===== src/rtl/trig_in_conditioner_pkg.sv =====
// Shared mode/state encodings and the per-channel event decode for the
// multi-channel trigger input conditioner.
package trig_in_conditioner_pkg;

   typedef enum logic [1:0] {
      TRIG_MODE_RISE  = 2'b00,
      TRIG_MODE_FALL  = 2'b01,
      TRIG_MODE_BOTH  = 2'b10,
      TRIG_MODE_LEVEL = 2'b11
   } trig_mode_e;

   typedef enum logic [1:0] {
      TRIG_ST_IDLE    = 2'b00,
      TRIG_ST_ARMED   = 2'b01,
      TRIG_ST_PULSE   = 2'b10,
      TRIG_ST_HOLDOFF = 2'b11
   } trig_state_e;

   // Event from the filtered level and its one-cycle-delayed copy.
   function automatic logic trig_chan_event(input trig_mode_e mode,
                                            input logic       level,
                                            input logic       level_d);
      logic ev;
      case (mode)
         TRIG_MODE_RISE:  ev = level & ~level_d;
         TRIG_MODE_FALL:  ev = ~level & level_d;
         TRIG_MODE_BOTH:  ev = level ^ level_d;
         default:         ev = level;
      endcase
      return ev;
   endfunction

endpackage


===== src/rtl/trig_in_conditioner_chan_filter.sv =====
// One trigger channel: synchroniser chain, glitch filter and edge/level
// event decode, all in the fe_clk domain.
module trig_in_conditioner_chan_filter
   import trig_in_conditioner_pkg::*;
#(
   parameter int pSYNC_STAGES  = 2,
   parameter int pFILTER_WIDTH = 4
) (
   input  logic                     fe_clk,
   input  logic                     fpga_reset,
   input  logic                     trig_in,
   input  logic [pFILTER_WIDTH-1:0] filter_len,
   input  trig_mode_e               mode,
   output logic                     level,
   output logic                     event_out
);

   localparam logic [pFILTER_WIDTH-1:0] FILT_ONE = {{(pFILTER_WIDTH-1){1'b0}}, 1'b1};

   logic [pSYNC_STAGES-1:0]  sync_reg;
   logic                     synced;
   logic                     filt_reg;
   logic                     filt_d_reg;
   logic [pFILTER_WIDTH-1:0] stable_cnt_reg;

   assign synced = sync_reg[pSYNC_STAGES-1];

   always_ff @(posedge fe_clk) begin
      if (fpga_reset) begin
         sync_reg <= '0;
      end else begin
         sync_reg <= {sync_reg[pSYNC_STAGES-2:0], trig_in};
      end
   end

   // The counter holds how many earlier cycles the synced value has already
   // disagreed; a zero length therefore degenerates to a plain register stage.
   always_ff @(posedge fe_clk) begin
      if (fpga_reset) begin
         filt_reg       <= 1'b0;
         filt_d_reg     <= 1'b0;
         stable_cnt_reg <= '0;
      end else begin
         filt_d_reg <= filt_reg;
         if (synced != filt_reg) begin
            if (stable_cnt_reg >= filter_len) begin
               filt_reg       <= synced;
               stable_cnt_reg <= '0;
            end else begin
               stable_cnt_reg <= stable_cnt_reg + FILT_ONE;
            end
         end else begin
            stable_cnt_reg <= '0;
         end
      end
   end

   assign level     = filt_reg;
   assign event_out = trig_chan_event(mode, filt_reg, filt_d_reg);

endmodule


===== src/rtl/trig_in_conditioner.sv =====
// Multi-channel trigger conditioner: per-channel filtering, OR/AND combine,
// arm/pulse/holdoff FSM and a saturating fired-trigger counter.
module trig_in_conditioner
   import trig_in_conditioner_pkg::*;
#(
   parameter int pCHANNELS     = 4,
   parameter int pSYNC_STAGES  = 2,
   parameter int pFILTER_WIDTH = 4,
   parameter int pPULSE_WIDTH  = 8,
   parameter int pCOUNT_WIDTH  = 16
) (
   input  logic                     fe_clk,
   input  logic                     fpga_reset,
   input  logic [pCHANNELS-1:0]     I_trig_in,
   input  logic [pCHANNELS-1:0]     I_chan_en,
   input  logic [2*pCHANNELS-1:0]   I_mode,
   input  logic                     I_combine_and,
   input  logic [pFILTER_WIDTH-1:0] I_filter_len,
   input  logic [pPULSE_WIDTH-1:0]  I_pulse_len,
   input  logic [pPULSE_WIDTH-1:0]  I_holdoff,
   input  logic                     I_arm,
   input  logic                     I_oneshot,
   input  logic                     I_clear_count,
   output logic                     O_trig_out,
   output logic [pCHANNELS-1:0]     O_chan_level,
   output logic [pCOUNT_WIDTH-1:0]  O_trig_count,
   output logic [1:0]               O_state
);

   localparam logic [pPULSE_WIDTH-1:0] PULSE_ONE = {{(pPULSE_WIDTH-1){1'b0}}, 1'b1};
   localparam logic [pCOUNT_WIDTH-1:0] COUNT_ONE = {{(pCOUNT_WIDTH-1){1'b0}}, 1'b1};

   logic [pCHANNELS-1:0] event_vec;
   logic [pCHANNELS-1:0] level_vec;

   for (genvar gi = 0; gi < pCHANNELS; gi++) begin : g_chan
      trig_in_conditioner_chan_filter #(
         .pSYNC_STAGES  (pSYNC_STAGES),
         .pFILTER_WIDTH (pFILTER_WIDTH)
      ) u_chan (
         .fe_clk     (fe_clk),
         .fpga_reset (fpga_reset),
         .trig_in    (I_trig_in[gi]),
         .filter_len (I_filter_len),
         .mode       (trig_mode_e'(I_mode[2*gi +: 2])),
         .level      (level_vec[gi]),
         .event_out  (event_vec[gi])
      );
   end

   assign O_chan_level = level_vec;

   // With no channel enabled the AND reduction would be vacuously true, so
   // it is gated by "any enabled" to keep both modes silent.
   logic any_event;
   logic all_event;
   logic comb_event;
   logic fire;

   assign any_event  = |(event_vec & I_chan_en);
   assign all_event  = (|I_chan_en) & (&(event_vec | ~I_chan_en));
   assign comb_event = I_combine_and ? all_event : any_event;

   trig_state_e             state_reg;
   logic                    trig_out_reg;
   logic                    arm_d_reg;
   logic [pPULSE_WIDTH-1:0] phase_cnt_reg;
   logic [pPULSE_WIDTH-1:0] pulse_len_reg;
   logic [pPULSE_WIDTH-1:0] holdoff_reg;
   logic                    oneshot_reg;

   assign fire = (state_reg == TRIG_ST_ARMED) & I_arm & comb_event;

   // Timing settings are captured at fire so PULSE/HOLDOFF ignore live edits.
   always_ff @(posedge fe_clk) begin
      if (fpga_reset) begin
         state_reg     <= TRIG_ST_IDLE;
         trig_out_reg  <= 1'b0;
         arm_d_reg     <= 1'b0;
         phase_cnt_reg <= '0;
         pulse_len_reg <= '0;
         holdoff_reg   <= '0;
         oneshot_reg   <= 1'b0;
      end else begin
         arm_d_reg <= I_arm;
         if (!I_arm) begin
            state_reg    <= TRIG_ST_IDLE;
            trig_out_reg <= 1'b0;
         end else begin
            case (state_reg)
               TRIG_ST_IDLE: begin
                  if (!arm_d_reg) begin
                     state_reg <= TRIG_ST_ARMED;
                  end
               end
               TRIG_ST_ARMED: begin
                  if (fire) begin
                     state_reg     <= TRIG_ST_PULSE;
                     trig_out_reg  <= 1'b1;
                     phase_cnt_reg <= '0;
                     pulse_len_reg <= I_pulse_len;
                     holdoff_reg   <= I_holdoff;
                     oneshot_reg   <= I_oneshot;
                  end
               end
               TRIG_ST_PULSE: begin
                  if (phase_cnt_reg == pulse_len_reg) begin
                     trig_out_reg  <= 1'b0;
                     phase_cnt_reg <= '0;
                     if (holdoff_reg != '0) begin
                        state_reg <= TRIG_ST_HOLDOFF;
                     end else if (oneshot_reg) begin
                        state_reg <= TRIG_ST_IDLE;
                     end else begin
                        state_reg <= TRIG_ST_ARMED;
                     end
                  end else begin
                     phase_cnt_reg <= phase_cnt_reg + PULSE_ONE;
                  end
               end
               TRIG_ST_HOLDOFF: begin
                  if ((phase_cnt_reg + PULSE_ONE) == holdoff_reg) begin
                     phase_cnt_reg <= '0;
                     state_reg     <= oneshot_reg ? TRIG_ST_IDLE : TRIG_ST_ARMED;
                  end else begin
                     phase_cnt_reg <= phase_cnt_reg + PULSE_ONE;
                  end
               end
               default: begin
                  state_reg <= TRIG_ST_IDLE;
               end
            endcase
         end
      end
   end

   // Clear has priority, but a fire in the same cycle is still counted.
   logic [pCOUNT_WIDTH-1:0] trig_count_reg;

   always_ff @(posedge fe_clk) begin
      if (fpga_reset) begin
         trig_count_reg <= '0;
      end else if (I_clear_count) begin
         trig_count_reg <= fire ? COUNT_ONE : '0;
      end else if (fire && !(&trig_count_reg)) begin
         trig_count_reg <= trig_count_reg + COUNT_ONE;
      end
   end

   assign O_trig_out   = trig_out_reg;
   assign O_trig_count = trig_count_reg;
   assign O_state      = state_reg;

endmodule


===== config.mk =====
export PLATFORM = asap7
export DESIGN_NAME = trig_in_conditioner
export DESIGN_NICKNAME = d
export VERILOG_FILES = /design/src/rtl/trig_in_conditioner_pkg.sv /design/src/rtl/trig_in_conditioner_chan_filter.sv /design/src/rtl/trig_in_conditioner.sv
export SDC_FILE = /design/constraint.sdc
export NUM_CORES = 1
export LEC_CHECK = 0
export ABC_AREA = 0
export ABC_CLOCK_PERIOD_IN_PS = 740
export BUFFER_PORTS_ARGS = -buffer_cell BUFx2_ASAP7_75t_R
export CORE_MARGIN = 1
export CORE_UTILIZATION = 58
export CORNER = WC
export CTS_CLUSTER_SIZE = 8
export DETAILED_ROUTE_END_ITERATION = 16
export GPL_ROUTABILITY_DRIVEN = 1
export HOLD_SLACK_MARGIN = 5.0
export PLACE_DENSITY = 0.82
export SYNTH_ARGS = -nofsm -noshare
export SYNTH_HDL_FRONTEND = slang
export SYNTH_SLANG_ARGS = --single-unit

===== constraint.sdc =====
# times in ps, capacitances in fF
create_clock -name fe_clk -period 740 [get_ports fe_clk]
set_clock_uncertainty 20 [all_clocks]
set_input_delay 148 -clock fe_clk [delete_from_list [all_inputs] [get_ports fe_clk]]
set_output_delay 148 -clock fe_clk [all_outputs]
set_load 2 [all_outputs]

Yosys cells after proc, flatten, opt, wreduce, memory -nomap -nowiden
Cells that the tools add are included.

Register bits after elaboration: 77. Bits of input ports: 42. Output and inout port bits: 23. Word-level logic and storage cells: 136.

Add/subtract/negate cells: 6. Magnitude comparators: 4. Equality and inequality tests: 21. Multiplexer cells: 22. Bitwise gates (word level): 31. Reductions and logical operators: 28.

Operators by type and width (count): $mux W16 (2); $mux W8 (3); $pmux W8 S3 (1); $add A16 B1 Y16 const B (1); $add A4 B1 Y4 const B (4); $eq A8 B8 Y1 (2); $ge A4 B4 Y1 (4); $reduce_and A16 Y1 (1); $not A1 Y1 (13); $eq A2 B2 Y1 const B (6); $pmux W1 S3 (4); $reduce_or A3 Y1 (4); $and A1 B1 Y1 (11); $eq A2 B1 Y1 const B (5); $logic_not A2 Y1 (5); $mux W2 (5); $reduce_and A3 Y1 (3); $add A8 B1 Y8 const B (1); $ne A2 B2 Y1 const B (4); $pmux W2 S4 (1); $reduce_and A2 Y1 (4); $reduce_and A4 Y1 (2); $reduce_bool A8 Y1 (1); $reduce_or A4 Y1 (2); other kinds (12) (23).

Logic depth before layout (Yosys ltp)
Gate-level depths: netlist of the first run.

Word-level depth: 11. Mapped depth: 9. Mapped depth without buffers: 8.

Hierarchy
From an unflattened synthesis of the first run, not the netlist that was laid out.

Cell total of the unflattened synthesis: 469. Area, all modules: 60.376 um^2.

Modules (own cells, without submodules): trig_in_conditioner (instances 1, cells each 301, area an instance 37.514 um^2, sequential area each 13.122 um^2); trig_in_conditioner_chan_filter (instances 4, cells each 42, area an instance 5.715 um^2, sequential area each 2.333 um^2).

Least setup slack after synthesis of the first run
Ideal clock, no wire load.

Path kind: input -> register. Start point: input port I_mode[2]. End point: register trig_count_reg[0], in the netlist O_trig_count[0]. Library setup time: 28.6 ps. Arrival time: 576.6 ps. Required time: 691.4 ps. Path slack: 114.8 ps. Stages on the path: 9. Path buffers: 1. Cells stage by stage: XNOR2x2 OR3x1 OA211x2 OR4x1 AO211x2 BUFx2 OR4x1 OA211x2 INVx1.

Longest elaborated chain between the ends: 9. Elaborated cells on any way between the ends: 15. Those cells by class: eq/ne: 2; mux: 4; bitwise: 4; reduce/logical: 5.

Ends and longest elaborated chain: from (decl) (line trig_in_conditioner.sv:16) `input logic [2*pCHANNELS-1:0] I_mode,`; $eq A2 B2 Y1, or another cell as far along (line trig_in_conditioner_pkg.sv:24) `case (mode)`; $pmux W1 S3 * (line trig_in_conditioner_pkg.sv:24); $or A4 B4 Y4 (line trig_in_conditioner.sv:61) `assign all_event = (|I_chan_en) & (&(event_vec | ~I_chan_en));`; $reduce_and A4 Y1 (line trig_in_conditioner.sv:61); $and A1 B1 Y1 (line trig_in_conditioner.sv:61); $mux W1 * (line trig_in_conditioner.sv:62) `assign comb_event = I_combine_and ? all_event : any_event;`; $and A1 B1 Y1 * (line trig_in_conditioner.sv:72) `assign fire = (state_reg == TRIG_ST_ARMED) & I_arm & comb_event;`; $mux W1 or $logic_and A1 B1 Y1 (tied branches) (line trig_in_conditioner.sv:144, trig_in_conditioner.sv:145); $mux W16 or $reduce_bool A2 Y1 (tied branches); to (signal assigned) (line trig_in_conditioner.sv:144) `trig_count_reg <= fire ? COUNT_ONE : '0;`; to (signal assigned) (line trig_in_conditioner.sv:146) `trig_count_reg <= trig_count_reg + COUNT_ONE;`; to (decl) (line trig_in_conditioner.sv:138) `logic [pCOUNT_WIDTH-1:0] trig_count_reg;`.

Every way passes the cells marked *; elsewhere a longest branch is shown, timed or not. A chain may end at the register's enable or synchronous reset.

Worst setup path after layout of the first run
Start point: register trig_count_reg[0], in the netlist O_trig_count[0]. End point: register trig_count_reg[3], in the netlist O_trig_count[3].

Longest elaborated chain between the ends: 4. Elaborated cells on any way between the ends: 7. Those cells by class: add/sub: 1; mux: 2; reduce/logical: 4.

Ends and longest elaborated chain: parallel branches: the longest is 4 deep, another holds $add A16 B1 Y16.

Several ways; the timed one is not identified. The select of a mux whose other input is x is not followed.

==> results of run 1 <==
==> logic make-up after synthesis <==
family / Yosys count / share of synthesized area, %
simple gates: 169 / 25.9
compound gates: 74 / 14.0
buf+inv: 90 / 8.87
xor+xnor: 40 / 10.8
flops: 77 / 37.7
fa+ha+maj: 12 / 2.65
==> layer usage <==
layer  part of all wire (%)  vias up  routed length [um]  global-route usage, %
M1                        -     1603                   -                      -
M2                       39     2056                 379                   18.4
M3                       47      212                 467                   16.0
M4                      9.5       45                  93                   2.42
M5                      4.5        0                  44                   3.70
M6                        0        0                   0                      0
M7                        0        -                   0                      0
==> synthesized netlist by cell type, drive strengths merged (12+ instances only) <==
library cell  number  area, um2
OA21              15       1.53
OR3               27       2.36
NAND2             44       3.85
MAJ               12       1.57
AND3              20       1.75
NOR2              13       1.14
OA211             29       3.38
DFFHQN            77       22.5
BUF               42       3.18
INV               48       2.10
XOR2              13       2.08
XNOR2             27       4.33
OR4               12       1.24
AND2              28       2.45
==> per-stage QoR <==
stage / power, mW / cells / utilization (%) / worst slack [ps]
floorplan: 0.116 / 462 / - / 115
global placement: 0.121 / 565 / 63.1 / 41.3
detailed placement: 0.121 / 565 / 63.1 / 35.5
CTS: 0.174 / 581 / 64.6 / 90.0
global route: 0.179 / 581 / 64.6 / 69.8
finish: 0.173 / 581 / 64.6 / 85.3
==> critical path, stage by stage (launching register included) <==
cell and delay, ps:
DFFHQNx1 111, OR5x1 84, OR4x1 74, OR5x1 84
OR2x2 48, NOR2x1 62, OR5x1 74, XNOR2x2 43
AND2x2 28
==> final timing paths <==
check                                           from                                       to  slack (ps)  cells after the start
max reg2reg             O_trig_count[0]$_SDFFE_PP0P_             O_trig_count[3]$_SDFFE_PP0P_          85                      8
min reg2reg  g_chan[3].u_chan.sync_reg[0]$_SDFF_PP0_  g_chan[3].u_chan.sync_reg[1]$_SDFF_PP0_          44                      1
max                     O_trig_count[0]$_SDFFE_PP0P_             O_trig_count[3]$_SDFFE_PP0P_          85                      8
min          g_chan[3].u_chan.sync_reg[0]$_SDFF_PP0_  g_chan[3].u_chan.sync_reg[1]$_SDFF_PP0_          44                      1
==> power breakdown <==
part	total (mW)	internal, mW	switching (mW)
clock network	0.0568	0.0242	0.0326
registers	0.0996	0.0979	0.00144
logic	0.0171	0.00901	0.00741
==> cell type report <==
type                       instances  area (um2)  area share (%)
tap                               74        2.16            3.31
clock buffer                      14        1.37            2.10
sequential                        77        22.5            34.4
multi-input combinational        295        31.8            48.7
timing repair buffer              71        5.19            7.96
clock inverter                     2       0.146           0.224
inverter                          48        2.10            3.22
==> out/results.ini, run 1 <==
[job]
drv_cap = 0

[sta]
tns_ps = 0
finalCritPeriodShare_pct = 88.5
period_minus_slack_ps = 655
relSlewSlack_pct = 42.1
tightest_slew_ps = 185
rsz0062_at_grt = no
setup_viol = 0
clock.fmax_mhz = 1530
holdWs_ps = 44.1
hold_viol = 0
slew_viol_final = 0

[cells_and_area]
nets = 544
fillerInstances = 536
area_growth_syn_to_layout_pct = 9.55
stdcell_area_um2 = 65.2
final_cell_mix = BUFx2, DFFHQNx1, INVx1
drive_gt1_share_pct = 44.6
n_antenna_cell = 0
final_common_cell = BUFx2

[clock_tree]
cts.sinks = 77
cts_buffer_depth = 2
cts_tree = built
post_cts.repair.setup_buffers = 0
cts_max_level = 3
cts-root-buf = BUFx2
cts.repair.resized = 0
postCtsHoldBufs = 0
clk_pin_slew_worst_paths_ps = 60
clk_latency_ps = 100
cts_buffers = 9

[floorplanning]
io_pins = 65
rows = 37
fp.dieArea_um2 = 147
fp.dieH_um = 12.1
die_w_um = 12.1
start_util_pct = 59.0
coreArea_um2 = 101

[route]
first_pass_iters = 4
wirelength_um = 984
drt_iter0_drc = 63
num_vias = 3916
detail-route-antenna-nets = 0
drt-vias-per-instance = 6.74
wl_per_cell_um = 1.69
drc = 0

[critical_path]
cp_data_arrival_time_ps = 710
critPathKind = reg2reg
critPathLaunchType = register
crit_required_ps = 795
crit_path_max_fanout = 12
cp-end-kind = register

[logic_synthesis]
syn_inst = 462
syn_nets = 504
yosysSeqAreaShare_pct = 37.7
yosys_warnings = 1
synth_ff_type = DFFHQNx1
synthArstFlopShare_pct = 0
synth.avg_cell_area_um2 = 0.129
ys_types = 30
synth-seq-cells = 77
syn_area_um2 = 59.5

[status]
status = completed

[global_routing]
first_global_vias = 3752
grt_pass1_wl_um = 1610
grt.total_usage_pct = 8.23
grt_max_degree = 34
globalRouteOverflowTotal = 0

[placement]
place.gp.congestion = 0.537
io_buffers = 64
dpl_cell_area_um2 = 63.7
hpwl_um = 753

[hold_path]
hp-class = reg2reg

[power_and_ir_drop]
p_leak_nw = 888
p_per_area_nw_per_um2 = 2660
ir_worst_vdd_mv = 1.05

No activity file was read; power rests on OpenSTA's default activity.
==> inputs of run 2 (changes only) <==
--- a/config.mk
+++ b/config.mk
@@ -15,6 +15,7 @@
 export DETAILED_ROUTE_END_ITERATION = 16
 export GPL_ROUTABILITY_DRIVEN = 1
 export HOLD_SLACK_MARGIN = 5.0
+export MAX_ROUTING_LAYER = M5
 export PLACE_DENSITY = 0.82
 export SYNTH_ARGS = -nofsm -noshare
 export SYNTH_HDL_FRONTEND = slang
==> run 2 against run 1 <==
Compared with the run above:
- setup slack better by 6.5 ps
- power up 0.80%
- critical endpoint unchanged
- largest cell class unchanged
- sequential cell count unchanged
- register-to-register slack better by 6 ps
- worst hold slack better by 2.8 ps
- final cell count down 0.52%
==> out/results.ini, run 2 (synthesis results as in run 1) <==
[critical_path]
cp-end-kind = register
critPathKind = reg2reg
critPathLaunchType = register
cp_data_arrival_time_ps = 705  ; -5 ps
crit_path_max_fanout = 12  ; unchanged
crit_required_ps = 796  ; about the same

[clock_tree]
clk_pin_slew_worst_paths_ps = 54  ; -6 ps
cts_buffer_depth = 2  ; unchanged
cts_max_level = 3  ; unchanged
cts-root-buf = BUFx2
postCtsHoldBufs = 0  ; unchanged
cts.repair.resized = 0  ; unchanged
cts.sinks = 77  ; unchanged
cts_buffers = 9  ; unchanged
clk_latency_ps = 98  ; -2 ps
cts_tree = built
post_cts.repair.setup_buffers = 0  ; unchanged

[route]
drc = 0  ; unchanged
drt_iter0_drc = 77  ; +22%
first_pass_iters = 4  ; unchanged
m2_length_um = 400  ; +5.5%
wirelength_um = 985  ; +0.10%
wl_per_cell_um = 1.70  ; +0.62%
detail-route-antenna-nets = 0  ; unchanged
num_vias = 3823  ; -2.4%
m4_length_um = 79  ; -15%
wl_m3_um = 460  ; -1.5%
drt-vias-per-instance = 6.61  ; -1.9%

[cells_and_area]
fillerInstances = 527  ; -1.7%
drive_gt1_share_pct = 44.2  ; -0.33 points
area_growth_syn_to_layout_pct = 9.50  ; about the same
seqCellArea_um2 = 22.5  ; unchanged
final_cell_mix = BUFx2, DFFHQNx1, INVx1
final_common_cell = BUFx2
final_core_util_pct = 64.6  ; about the same
nets = 544  ; unchanged
n_antenna_cell = 0  ; unchanged
multi_input_area_um2 = 31.8  ; unchanged

[floorplanning]
rows = 37  ; unchanged
die_w_um = 12.1  ; unchanged
start_util_pct = 59.0  ; unchanged
fp.dieH_um = 12.1  ; unchanged
io_pins = 65  ; unchanged
fp.dieArea_um2 = 147  ; unchanged
coreArea_um2 = 101  ; unchanged

[power_and_ir_drop]
p_leak_nw = 889  ; +0.19%
power_mw = 0.175  ; +0.80%
p_per_area_nw_per_um2 = 2680  ; +0.84%
ir_worst_vdd_mv = 1.35  ; +28%

[sta]
setup_viol = 0  ; unchanged
slew_viol_final = 0  ; unchanged
finalCritPeriodShare_pct = 87.6  ; -0.87 points
tightest_slew_ps = 187  ; +1.27 ps
clock.fmax_mhz = 1540  ; +1.0%
hold_viol = 0  ; unchanged
period_minus_slack_ps = 648  ; -6.45 ps
holdWs_ps = 46.9  ; +2.82 ps
rsz0062_at_grt = no
tns_ps = 0  ; unchanged
relSlewSlack_pct = 41.7  ; -0.40 points

[global_routing]
first_global_vias = 3796  ; +1.2%
grt_pass1_wl_um = 1630  ; +1.2%
grt_max_degree = 34  ; unchanged
globalRouteOverflowTotal = 0  ; unchanged
grt.total_usage_pct = 10.9  ; +2.7 points

[placement]
place.gp.congestion = 0.610  ; +14%
io_buffers = 64  ; unchanged
hpwl_um = 748  ; -0.68%

[hold_path]
hp-class = reg2reg

[status]
status = completed

[job]
drv_cap = 0  ; unchanged

run 2: changes by cell type in the layout (fill, tap and decap cells not counted), sizes merged:
| cell | before | now |
|---|---|---|
| BUF | 85 | 84 |
| INV | 50 | 48 |
run 2: worst paths after layout:
kind,startpoint,to,slack [ps],cells after the start
max,O_trig_count[4]$_SDFFE_PP0P_,O_trig_count[3]$_SDFFE_PP0P_,92,8
min,g_chan[3].u_chan.sync_reg[0]$_SDFF_PP0_,g_chan[3].u_chan.sync_reg[1]$_SDFF_PP0_,47,1
max reg2reg,O_trig_count[4]$_SDFFE_PP0P_,O_trig_count[3]$_SDFFE_PP0P_,92,8
min reg2reg,g_chan[3].u_chan.sync_reg[0]$_SDFF_PP0_,g_chan[3].u_chan.sync_reg[1]$_SDFF_PP0_,47,1
run 2: layer usage:
layer | share of wire, % | global-route usage, %
M2 | 41 | 19.2
M5 | 4.5 | 3.28
M7 | 0 | -
M6 | 0 | -
M3 | 47 | 15.9
M4 | 8.0 | 2.63
run 2: worst max-delay path, cell delays in order, from the launching register on:
cell,delay [ps]
DFFHQNx1,102
OR5x1,92
OR4x1,72
OR5x1,85
OR2x2,49
NOR2x1,63
OR5x1,75
XNOR2x2,43
AND2x2,28
run 2: area by class of cell:
cell class / count / share of cell area, %
multi-input cells: 295 / 48.8
clock buffers: 13 / 2.28
repair buffers: 71 / 7.96
inverters: 48 / 3.22
well taps: 74 / 3.31
flip-flops and latches: 77 / 34.5
run 2: power breakdown:
| part | internal (mW) | switching, mW |
|---|---|---|
| logic | 0.00901 | 0.00743 |
| registers | 0.0979 | 0.00146 |
| clock network | 0.0275 | 0.0307 |
| total | 0.134 | 0.0396 |
run 2: per-stage QoR:
step	worst slack, ps	instances	instance area [um2]
3_3_place_gp	41.1	565	63.7
3_5_place_dp	34.1	565	63.7
2_1_floorplan	115	462	59.5
4_1_cts	96.7	578	65.2
5_1_grt	76.8	578	65.2
6_report	91.7	578	65.2
